===== src/rtl/dataflow_seq_pkg.sv =====
// rtl/dataflow_seq_pkg.sv - shared types and constants for the two-stage run sequencer
package dataflow_seq_pkg;

    typedef enum logic [1:0] {
        IDLE = 2'd0,
        RUN  = 2'd1,
        DONE = 2'd2
    } seq_state_t;

    localparam int STAGE_PAD  = 0;
    localparam int STAGE_CONV = 1;

    // Width of a counter that must hold 0..depth inclusive.
    function automatic int token_w(input int depth);
        return $clog2(depth + 1);
    endfunction

endpackage


===== src/rtl/stall_watchdog.sv =====
// rtl/stall_watchdog.sv - consecutive-blocked-cycle counter for one pipeline stage
module stall_watchdog #(
    parameter int WDOG_W     = 20,
    parameter int WDOG_LIMIT = 100000
) (
    input  logic clock,
    input  logic reset,
    input  logic enable,
    input  logic blk,
    input  logic clear,
    output logic stall_hit
);

    localparam logic [WDOG_W-1:0] LIMIT    = WDOG_W'(WDOG_LIMIT);
    localparam logic [WDOG_W-1:0] LIMIT_M1 = WDOG_W'(WDOG_LIMIT - 1);

    logic [WDOG_W-1:0] r_cnt;

    // Fires on the cycle whose closing edge brings the count to the limit,
    // so the parent's sticky bit lands on that same edge.
    assign stall_hit = enable & blk & (r_cnt >= LIMIT_M1);

    always_ff @(posedge clock or posedge reset) begin
        if (reset) begin
            r_cnt <= '0;
        end else if (clear) begin
            r_cnt <= '0;
        end else if (enable) begin
            if (!blk) begin
                r_cnt <= '0;
            end else if (r_cnt != LIMIT) begin
                r_cnt <= r_cnt + WDOG_W'(1);
            end
        end
    end

endmodule


===== src/rtl/dataflow_stage_sequencer.sv =====
// rtl/dataflow_stage_sequencer.sv - multi-frame run controller for the pad/conv pipeline
module dataflow_stage_sequencer
    import dataflow_seq_pkg::*;
#(
    parameter int TOKEN_DEPTH = 2,
    parameter int FRAME_W     = 16,
    parameter int WDOG_W      = 20,
    parameter int WDOG_LIMIT  = 100000
) (
    input  logic                              clock,
    input  logic                              reset,
    input  logic                              ap_start,
    input  logic [FRAME_W-1:0]                frame_count,
    output logic                              ap_ready,
    output logic                              ap_done,
    output logic                              ap_idle,
    output logic                              s0_start,
    input  logic                              s0_ready,
    input  logic                              s0_blk,
    output logic                              s1_start,
    input  logic                              s1_ready,
    input  logic                              s1_done,
    input  logic                              s1_blk,
    output logic [token_w(TOKEN_DEPTH)-1:0]   tokens,
    output logic [FRAME_W-1:0]                frames_done,
    output logic                              stall,
    output logic [1:0]                        stall_stage
);

    localparam int                 TOKEN_W = token_w(TOKEN_DEPTH);
    localparam logic [TOKEN_W-1:0] TOK_MAX = TOKEN_W'(TOKEN_DEPTH);

    seq_state_t          r_state;
    seq_state_t          w_next;
    logic [FRAME_W-1:0]  r_n;
    logic [FRAME_W-1:0]  r_issued0;
    logic [FRAME_W-1:0]  r_issued1;
    logic [FRAME_W-1:0]  r_frames_done;
    logic [TOKEN_W-1:0]  r_tokens;
    logic [1:0]          r_stall_stage;

    logic                w_run;
    logic                w_accept;
    logic                w_hs0;
    logic                w_hs1;
    logic                w_last;
    logic [1:0]          w_blk;
    logic [1:0]          w_hit;

    assign w_run    = (r_state == RUN);
    assign w_accept = (r_state == IDLE) & ap_start;

    // Start requests depend only on registered state; the token count
    // stands in for the stage-0 -> stage-1 start FIFO.
    assign s0_start = w_run & (r_issued0 < r_n) & (r_tokens < TOK_MAX);
    assign s1_start = w_run & (r_tokens != '0) & (r_issued1 < r_n);
    assign w_hs0    = s0_start & s0_ready;
    assign w_hs1    = s1_start & s1_ready;
    assign w_last   = w_run & s1_done & ((r_frames_done + FRAME_W'(1)) == r_n);

    assign tokens      = r_tokens;
    assign frames_done = r_frames_done;
    assign stall_stage = r_stall_stage;
    assign stall       = |r_stall_stage;

    always_comb begin
        w_next   = r_state;
        ap_ready = 1'b0;
        ap_done  = 1'b0;
        ap_idle  = 1'b0;
        case (r_state)
            IDLE: begin
                ap_idle = 1'b1;
                if (ap_start) begin
                    ap_ready = 1'b1;
                    w_next   = (frame_count != '0) ? RUN : DONE;
                end
            end
            RUN: begin
                if (w_last) begin
                    w_next = DONE;
                end
            end
            DONE: begin
                ap_done = 1'b1;
                w_next  = IDLE;
            end
            default: w_next = IDLE;
        endcase
    end

    always_ff @(posedge clock or posedge reset) begin
        if (reset) begin
            r_state       <= IDLE;
            r_n           <= '0;
            r_issued0     <= '0;
            r_issued1     <= '0;
            r_frames_done <= '0;
            r_tokens      <= '0;
            r_stall_stage <= '0;
        end else begin
            r_state <= w_next;
            if (w_accept) begin
                r_n           <= frame_count;
                r_issued0     <= '0;
                r_issued1     <= '0;
                r_frames_done <= '0;
                r_tokens      <= '0;
                r_stall_stage <= '0;
            end else if (w_run) begin
                if (w_hs0) begin
                    r_issued0 <= r_issued0 + FRAME_W'(1);
                end
                if (w_hs1) begin
                    r_issued1 <= r_issued1 + FRAME_W'(1);
                end
                case ({w_hs0, w_hs1})
                    2'b10:   r_tokens <= r_tokens + TOKEN_W'(1);
                    2'b01:   r_tokens <= r_tokens - TOKEN_W'(1);
                    default: r_tokens <= r_tokens;
                endcase
                if (s1_done) begin
                    r_frames_done <= r_frames_done + FRAME_W'(1);
                end
                if (w_hit[STAGE_PAD]) begin
                    r_stall_stage[STAGE_PAD] <= 1'b1;
                end
                if (w_hit[STAGE_CONV]) begin
                    r_stall_stage[STAGE_CONV] <= 1'b1;
                end
            end
        end
    end

    assign w_blk[STAGE_PAD]  = s0_blk;
    assign w_blk[STAGE_CONV] = s1_blk;

    for (genvar g = 0; g < 2; g++) begin : g_wdog
        stall_watchdog #(
            .WDOG_W     (WDOG_W),
            .WDOG_LIMIT (WDOG_LIMIT)
        ) u_wdog (
            .clock     (clock),
            .reset     (reset),
            .enable    (w_run),
            .blk       (w_blk[g]),
            .clear     (w_accept),
            .stall_hit (w_hit[g])
        );
    end

endmodule


===== config.mk =====
export PLATFORM = asap7
export DESIGN_NAME = dataflow_stage_sequencer
export DESIGN_NICKNAME = d
export VERILOG_FILES = /design/src/rtl/dataflow_seq_pkg.sv /design/src/rtl/stall_watchdog.sv /design/src/rtl/dataflow_stage_sequencer.sv
export SDC_FILE = /design/constraint.sdc
export NUM_CORES = 1
export LEC_CHECK = 0
export BUFFER_PORTS_ARGS = -buffer_cell BUFx2_ASAP7_75t_R
export CORE_ASPECT_RATIO = 0.75
export CORE_UTILIZATION = 40
export CORNER = BC
export CTS_CLUSTER_DIAMETER = 40
export DETAILED_ROUTE_END_ITERATION = 8
export SYNTH_ARGS = -nofsm -noshare
export SYNTH_HDL_FRONTEND = slang
export SYNTH_SLANG_ARGS = --single-unit

===== constraint.sdc =====
# times in ps, capacitances in fF
create_clock -name clock -period 370 [get_ports clock]
set_clock_uncertainty 10 [all_clocks]
set_input_delay 37 -clock clock [delete_from_list [all_inputs] [get_ports clock]]
set_output_delay 37 -clock clock [all_outputs]
set_load 5 [all_outputs]

==> results of run 1 <==
==> final cells by class <==
cell class / instances / area, um^2
Tap cell: 100 / 2.92
Clock inverter: 5 / 0.671
Inverter: 80 / 3.53
Clock buffer: 11 / 1.33
Tie cell: 110 / 4.81
Sequential cell: 110 / 41.7
Multi-Input combinational cell: 484 / 52.6
Timing Repair Buffer: 79 / 5.95
Fill cell: 1288 / 133
==> sequential cells by signal (all words and copies together), names as in the netlist <==
register and cells:
frames_done 16, g_wdog.u_wdog.r_cnt 40, r_issued0 16, r_issued1 16, r_n 16, r_state 2
stall_stage 2, tokens 2
==> per-layer routing <==
metal  vias up  track usage [%]
M2        4214             22.9
M5           0             1.80
M3         370             14.1
M6           0                0
M4          43             2.10
M7           -                0
M1        2680                -
==> path summary, 6_finish.rpt <==
| check | start | to | slack (ps) |
|---|---|---|---|
| max | r_n[11] | s0_start | 20 |
| min | s0_blk | stall_stage[0] | 6 |
| max reg2reg | r_n[14] | r_issued1[7] | 47 |
| min reg2reg | r_issued1[14] | r_issued1[15] | 32 |
| max in group asynchronous | reset | frames_done[4] | 278 |
| min in group asynchronous | reset | tokens[0] | 8 |
==> power breakdown <==
part	internal [mW]	switching (mW)
Combinational	0.332	0.298
Clock	0.0991	0.159
Sequential	0.416	0.113
==> cells in the final DEF, fill, tap and decap left out, types with 30 or more instances in the layout <==
cell / n
AND2x2: 39
AND3x1: 50
BUFx2: 70
DFFASRHQNx1: 110
INVx1: 78
NAND2x1: 34
OA21x2: 31
OAI21x1: 30
OR2x2: 34
OR3x1: 48
TIEHIx1: 110
XNOR2x2: 30
==> critical path: cells and delay by family, from the launching register on <==
family	cells	cell delay [ps]
flip-flops	1	48
AND/OR/NAND/NOR	1	35
buffers and inverters	3	47
XOR/XNOR	1	27
AO/OA/AOI/OAI	4	89
==> what timing repair did <==
action,4_1_cts,5_1_grt
hold endpoints to repair,24,2
setup buffers,0,0
hold buffers,19,2
==> cells by family after synthesis <==
kind of cell    Yosys count
fa+ha+maj                 2
buf+inv                 112
other cells               1
xor+xnor                 58
simple gates            274
compound gates          150
flops                   110
==> key figures, run 1 <==
Floorplanning
  – FP Rows: 50
  – I/O Pins: 50
  – CORE AREA: 246 um^2
  – Die span in y: 15.7 um
  – Initial Utilization: 40.7%
  – Die X: 20.3 um
  – Die area: 319 um^2

Detailed routing
  – M4 WL: 178 um
  – Routed wire length: 2150 um
  – Final ANT Viol Nets: 0
  – Via/cell ratio: 7.46
  – Drt wl/cell: 2.19 um
  – DR pass1 iterations: 4
  – Routed wl M3: 931 um
  – WL M2: 995 um
  – Via count: 7307
  – Initial drt markers: 197
  – DRC: 0
  – Max Used Layer: M5

Finish
  – Finished Layout Cells: 979
  – Ant. Diodes: 0
  – Design area: 114 um^2
  – P&R area growth vs syn: 13.1%
  – Nets: 898
  – Fraction of layout cells with a size suffix above 1: 32.1%
  – Post-Route Utilization: 46.1%

Placed design
  – Placed cell count: 942
  – Routability congestion estimate: 0.578
  – DP Worst Slack: 52.1 ps
  – Placed cell areas: 110 um^2
  – Final HPWL DP: 1580 um
  – Port buffer count: 49

Critical path
  – Critical Path, Cell by Cell: BUFx3 -> XNOR2x2 -> OA211x2 -> AOI22x1 -> OA211x2 -> AOI221x1 -> OR4x1 -> INVx1 -> BUFx2
  – Critical path fanouts, max: 5
  – Reg2Reg Depth: 8
  – CP Launch Type: flop
  – Worst Setup End Kind: primary output
  – Crit-path most repeated cell: OA211x2
  – CP max stage delay: 48 ps
  – Slowest CP cell: DFFASRHQNx1
  – Critical Path RT: 323 ps
  – Critical path class: reg2out
  – Arrival time at the worst endpoint: 303 ps

Global routing
  – GRT Residual Overflow: 0
  – Vias in the first global route: 6222
  – First-pass GRT wire length: 3340 um
  – Largest net degree at the start of global routing: 111
  – Tot GR Track Use: 8.30%

Logic synthesis
  – Adder-cell area share of the yosys netlist: 0.262%
  – Post-synth top cells: DFFASRHQNx1 (110), INVx1 (79), AND3x1 (50), OR3x1 (48), AND2x2 (39)
  – Synth Flop Type: DFFASRHQNx1
  – Synth Warn #: 1
  – Post-Synthesis Cells: 707
  – Avg Inst Size Synth: 0.142 um^2
  – Post-synthesis sequential area ratio: 41.6%
  – Fraction of registers with async set/reset: 100%
  – Synthesized-area fraction occupied by ao, oa, aoi and oai cells: 17.4%
  – Synth Cell Area: 100 um^2
  – Count leader, synth: DFFASRHQNx1
  – Cell taking the most area after synthesis: DFFASRHQNx1
  – Largest family of logic cells by synthesized area: simple AND/OR/NAND/NOR gates
  – Simple-Gate Fraction of Synth Area: 25.5%
  – Top-area cell type share of the netlist area: 41.6%
  – Xor/xnor cell area share of the yosys netlist: 9.34%
  – Register bit total from synthesis: 110
  – Top cells by area, synth: DFFASRHQNx1 (42%), XNOR2x2 (4.8%), AND3x1 (4.4%), OR3x1 (4.2%), XOR2x2 (3.7%)
  – Synth unique cells: 43

STA
  – Fin crit period: 350 ps
  – Min Hold Slack: 5.88 ps
  – Max Slew Vio Count: 0
  – Worst-Margin Slew: 212 ps
  – Final setup violation count: 0
  – Setup WS post-layout: 19.8 ps
  – Final period util: 94.7%
  – Slew margin rel.: 33.9%
  – RSZ-0062 raised after global routing: false
  – Fmax: 2860 MHz
  – Setup TNS: 0 ps
  – Final Hold Fails: 0

Worst hold path
  – Hold Path Class: in2reg
  – Hold Path Stages: 3

Job
  – Max-cap violations: 0

CTS
  – Htree depth: 3
  – Clock Sinks: 110
  – CTS Buffer Depth: 2
  – Post_cts resized: 0
  – CTS buffer count: 9
  – Root buf cell: BUFx4
  – CTS clk-pin slew, worst paths: 27 ps
  – CTS tree: done
  – Clock latency on the worst-skew pair: 53 ps

Power and ir drop
  – Total power draw: 1.42 mW
  – Leakage Power: 57.5 nW
  – Peak VDD IR: 3920 uV
  – P per Cell Area: 12500 nW/um^2

Run status
  – Status: completed
Power figures use the tool's default switching activity.
==> inputs of run 2 (changes only) <==
--- a/config.mk
+++ b/config.mk
@@ -5,12 +5,14 @@
 export SDC_FILE = /design/constraint.sdc
 export NUM_CORES = 1
 export LEC_CHECK = 0
-export BUFFER_PORTS_ARGS = -buffer_cell BUFx2_ASAP7_75t_R
 export CORE_ASPECT_RATIO = 0.75
 export CORE_UTILIZATION = 40
 export CORNER = BC
 export CTS_CLUSTER_DIAMETER = 40
 export DETAILED_ROUTE_END_ITERATION = 8
+export DONT_BUFFER_PORTS = 1
+export PLACE_DENSITY_LB_ADDON = 0.12
+export RECOVER_POWER = 50
 export SYNTH_ARGS = -nofsm -noshare
 export SYNTH_HDL_FRONTEND = slang
 export SYNTH_SLANG_ARGS = --single-unit
==> run 2 against run 1 <==
Fmax down 1.4%. Worst hold slack worse by 1.7 ps. Count of clock-buffer cells in the layout down 2. Wire length up 0.93%. Largest cell class unchanged.
==> key figures, run 2 (synthesized netlist as in run 1, its figures left out) <==
Run status
  – Status: completed

Floorplanning
  – CORE AREA: 246 um^2
  – Die area: 319 um^2
  – Die span in y: 15.7 um
  – Die X: 20.3 um
  – FP Rows: 50
  – Initial Utilization: 40.7%
  – I/O Pins: 50

CTS
  – CTS clk-pin slew, worst paths: 29 ps
  – CTS buffer count: 9
  – Post_cts resized: 0
  – Htree depth: 3
  – Root buf cell: BUFx4
  – CTS Buffer Depth: 2
  – CTS tree: done
  – Clock latency on the worst-skew pair: 55 ps
  – Clock Sinks: 110

Detailed routing
  – WL M2: 973 um
  – Via count: 7149
  – Drt wl/cell: 2.27 um
  – Via/cell ratio: 7.49
  – Final ANT Viol Nets: 0
  – DRC: 0
  – DR pass1 iterations: 4
  – Routed wire length: 2170 um
  – Routed wl M3: 974 um
  – Max Used Layer: M5
  – M4 WL: 174 um
  – Initial drt markers: 166

Global routing
  – GRT Residual Overflow: 0
  – Vias in the first global route: 6251
  – First-pass GRT wire length: 3360 um
  – Tot GR Track Use: 8.33%
  – Largest net degree at the start of global routing: 82

Finish
  – Fraction of layout cells with a size suffix above 1: 30.0%
  – Post-Route Utilization: 45.5%
  – Ant. Diodes: 0
  – P&R area growth vs syn: 11.8%
  – Nets: 873
  – Max FFs per register: 40
  – Biggest register: g_wdog.u_wdog.r_cnt
  – Commonest non-fill, non-tap cells in the layout: DFFASRHQNx1 (110), TIEHIx1 (110), INVx1 (79)

STA
  – Setup TNS: 0 ps
  – Worst-Margin Slew: 288 ps
  – Final setup violation count: 0
  – Slew margin rel.: 10.1%
  – RSZ-0062 raised after global routing: false
  – Min Hold Slack: 4.22 ps
  – Final Hold Fails: 0
  – Fmax: 2820 MHz
  – Setup WS post-layout: 15.0 ps
  – Final period util: 96.0%
  – Fin crit period: 355 ps
  – Max Slew Vio Count: 0

Power and ir drop
  – P per Cell Area: 12400 nW/um^2
  – Combinational fraction of design power: 42.8%
  – Switching Fraction: 42.1%
  – Power share of the sequential group: 38.7%
  – Clk pwr share: 18.5%
  – Int Pwr: 808 uW
  – P_sw: 587 uW
  – Peak VDD IR: 3430 uV
  – Leakage Power: 56.6 nW

Critical path
  – Critical path fanouts, max: 9
  – Slowest CP cell: DFFASRHQNx1
  – Critical path class: reg2out
  – Reg2reg setup slack: 50 ps
  – Arrival time at the worst endpoint: 308 ps
  – Critical Path, Cell by Cell: XNOR2x1 -> OA211x2 -> AOI22x1 -> OA211x2 -> AOI221x1 -> OR4x1 -> INVx1
  – CP Launch Type: flop
  – Critical Path RT: 323 ps
  – Worst Setup End Kind: primary output
  – CP max stage delay: 74 ps
  – Crit-path most repeated cell: OA211x2

Worst hold path
  – Hold Path Class: in2reg

Placed design
  – Port buffer count: 0
  – DP Worst Slack: 56.5 ps
  – Routability congestion estimate: 0.544
  – Final HPWL DP: 1610 um

Job
  – Max-cap violations: 0
-- run 2: cell types whose count changed in the layout (fill, tap and decap cells not counted), sizes merged --
cell     before  now
INV          84   83
CKINVDC       1    4
BUF          90   63
-- run 2: power by group through the flow --
stage | logic [mW] | clock network [mW] | registers, mW
2_1_floorplan | 0.558 | 0 | 0.508
3_3_place_gp | 0.576 | 0 | 0.547
3_5_place_dp | 0.580 | 0 | 0.549
4_1_cts | 0.598 | 0.265 | 0.538
5_1_grt | 0.624 | 0.275 | 0.548
6_report | 0.598 | 0.258 | 0.540
-- run 2: final timing paths --
path                                 start  depth (start not counted)                        end
max                                r_n[10]                          7                   s0_start
min                        frame_count[11]                          4                 r_state[1]
max reg2reg                        r_n[10]                          8              r_issued1[14]
min reg2reg                  r_issued1[14]                          1              r_issued1[15]
max in group asynchronous            reset                          4             frames_done[3]
min in group asynchronous            reset                          4  g_wdog[1].u_wdog.r_cnt[5]
-- run 2: area by class of cell --
class                   count  area (um^2)
tie cells                 110         4.81
flip-flops and latches    110         41.7
well taps                 100         2.92
clock inverters             7         1.65
clock buffers               9        0.919
multi-input cells         484         52.6
inverters                  80         3.51
fillers                  1251          134
repair buffers             54         4.01
-- run 2: per-layer routing --
metal / up-vias / global-route usage (%)
M1: 2629 / -
M2: 4117 / 22.0
M3: 363 / 15.1
M4: 40 / 2.14
M5: 0 / 1.72
M6: 0 / 0
M7: - / 0
-- run 2: what timing repair did --
item / in CTS / in global routing
endpoints found under the hold margin: 56 / 19
hold buffers: 45 / 3
setup buffers: 0 / 0
-- run 2: worst max-delay path: cells and delay by family, from the launching register on --
family                    cells  cell delay, ps
buffers and inverters         1              19
and+or+nand+nor               1              33
xor gates and xnor gates      1              29
AOI/OAI and AO/OA             4              94
DFF                           1              74
-- run 2: metrics by stage --
stage	cell area, um^2	std cells	power [mW]
6_report	112	954	1.40
5_1_grt	112	954	1.45
4_1_cts	112	951	1.40
3_5_place_dp	106	890	1.13
3_3_place_gp	106	890	1.12
2_1_floorplan	105	816	1.07
==> inputs of run 3 (changes only) <==
--- a/config.mk
+++ b/config.mk
@@ -11,6 +11,7 @@
 export CTS_CLUSTER_DIAMETER = 40
 export DETAILED_ROUTE_END_ITERATION = 8
 export DONT_BUFFER_PORTS = 1
+export MAX_ROUTING_LAYER = M5
 export PLACE_DENSITY_LB_ADDON = 0.12
 export RECOVER_POWER = 50
 export SYNTH_ARGS = -nofsm -noshare
==> run 3 against run 2 <==
Total power barely moved. Cell area fell by 0.31%. Sequential share of layout area rose by 0.12 points. Wire length rose by 0.51%. Fmax fell by 1.0%. Die area did not move. Critical path type unchanged. Highest routed layer unchanged.
==> key figures, run 3 (synthesized netlist as in run 1, its figures left out) <==
Critical path
  – R2R Path End: r_issued0[5]
  – Arrival time at the worst endpoint: 312 ps
  – CP Launch Type: flop
  – Worst Setup End Kind: primary output
  – CP Launch Point: r_n[10]
  – Critical path fanouts, max: 9
  – Reg2reg setup slack: 49 ps
  – Critical Path RT: 323 ps
  – Worst r2r src: r_n[10]
  – Critical path class: reg2out
  – Reg2Reg Depth: 8

Floorplanning
  – Initial Utilization: 40.7%
  – FP Rows: 50
  – I/O Pins: 50
  – Die area: 319 um^2
  – Die X: 20.3 um
  – CORE AREA: 246 um^2
  – Die span in y: 15.7 um

Power and ir drop
  – Leakage Power: 56.6 nW
  – Clk pwr share: 18.3%
  – Combinational fraction of design power: 42.9%
  – P_sw: 586 uW
  – P per Cell Area: 12500 nW/um^2
  – Peak VDD IR: 3500 uV
  – Switching Fraction: 42.1%
  – Total power draw: 1.39 mW
  – Int Pwr: 808 uW
  – Power share of the sequential group: 38.8%

CTS
  – Clock latency on the worst-skew pair: 55 ps
  – CTS tree: done
  – Htree depth: 3
  – CTS buffer count: 9
  – Clock Sinks: 110
  – CTS clk-pin slew, worst paths: 29 ps
  – Setup Buffers After CTS: 0
  – CTS Buffer Depth: 2
  – Root buf cell: BUFx4

Global routing
  – GRT Residual Overflow: 0
  – Vias in the first global route: 6245
  – Largest net degree at the start of global routing: 82
  – Tot GR Track Use: 10.9%
  – First-pass GRT wire length: 3390 um

Finish
  – Post-Route Utilization: 45.4%
  – Ant. Diodes: 0
  – Biggest register: g_wdog.u_wdog.r_cnt
  – P&R area growth vs syn: 11.4%
  – Nets: 872
  – Finished Layout Cells: 953
  – Commonest non-fill, non-tap cells in the layout: DFFASRHQNx1 (110), TIEHIx1 (110), INVx1 (79)
  – Max FFs per register: 40
  – Fraction of layout cells with a size suffix above 1: 29.9%

Run status
  – Status: completed

Worst hold path
  – Hold Path Class: in2reg
  – Worst Min Path Start: s1_blk
  – Hold Path Stages: 2
  – Worst Hold End: g_wdog[1].u_wdog.r_cnt[2]

Placed design
  – Port buffer count: 0
  – Placed cell count: 890
  – Final HPWL DP: 1610 um
  – Routability congestion estimate: 0.597

STA
  – Setup TNS: 0 ps
  – Worst-Margin Slew: 293 ps
  – Slew margin rel.: 8.35%
  – Fin crit period: 359 ps
  – Final Hold Fails: 0
  – Fmax: 2790 MHz
  – RSZ-0062 raised after global routing: false
  – Min Hold Slack: 2.74 ps
  – Final setup violation count: 0
  – Final period util: 96.9%
  – Max Slew Vio Count: 0

Detailed routing
  – Drt wl/cell: 2.28 um
  – Final ANT Viol Nets: 0
  – WL M2: 990 um
  – M4 WL: 162 um
  – DR pass1 iterations: 4
  – DRC: 0
  – Via/cell ratio: 7.50
  – Via count: 7148
  – Routed wire length: 2180 um
  – Routed wl M3: 984 um
  – Initial drt markers: 193

Job
  – Max-cap violations: 0
## run 3: what timing repair did
action                    4_1_cts  5_1_grt
hold endpoints to repair       56       16
resized for setup               0        0
hold buffers                   45        2
## run 3: layer usage
| metal | part of all wire [%] | vias up | GRT usage [%] |
|---|---|---|---|
| M1 | - | 2627 | - |
| M4 | 7.4 | 40 | 2.20 |
| M2 | 45 | 4127 | 22.3 |
| M7 | 0 | - | - |
| M6 | 0 | 0 | - |
| M3 | 45 | 354 | 15.1 |
| M5 | 1.8 | 0 | 1.58 |
## run 3: power groups by stage
stage / sequential, mW / combinational [mW] / clock (mW)
6_report: 0.540 / 0.598 / 0.256
5_1_grt: 0.547 / 0.624 / 0.275
4_1_cts: 0.538 / 0.598 / 0.262
3_5_place_dp: 0.549 / 0.580 / 0
3_3_place_gp: 0.547 / 0.576 / 0
2_1_floorplan: 0.508 / 0.558 / 0
## run 3: how the worst max path moves through the flow
| stage | end | slack (ps) | cells after the start |
|---|---|---|---|
| 5_1_grt | s0_start | 3 | 7 |
| 4_1_cts | s0_start | 14 | 7 |
| 3_5_place_dp | g_wdog[1].u_wdog.r_cnt[19] | 56 | 8 |
| 6_report | s0_start | 11 | 7 |
| 2_1_floorplan | g_wdog[1].u_wdog.r_cnt[19] | 75 | 8 |
| 3_3_place_gp | g_wdog[1].u_wdog.r_cnt[19] | 58 | 8 |
## run 3: worst max-delay path, cell delays in order, from the launching register on
cell         delay (ps)
DFFASRHQNx1          74
XNOR2x1              30
OA211x2              33
AOI22x1              15
OA211x2              23
AOI221x1             25
OR4x1                35
INVx1                20
## run 3: area by class of cell
cell class | instances | area [um^2]
fill | 1257 | 135
multi-input combinational | 484 | 52.6
sequential | 110 | 41.7
tie | 110 | 4.81
timing repair buffer | 53 | 3.94
inverter | 80 | 3.51
tap | 100 | 2.92
clock inverter | 7 | 1.37
clock buffer | 9 | 0.919
## run 3: stage by stage
stage	area [um^2]	setup WS, ps
after floorplan	105	75.0
after global placement	106	58.0
after detailed placement	106	56.0
after CTS	112	14.3
after global routing	112	2.72
final	112	11.4
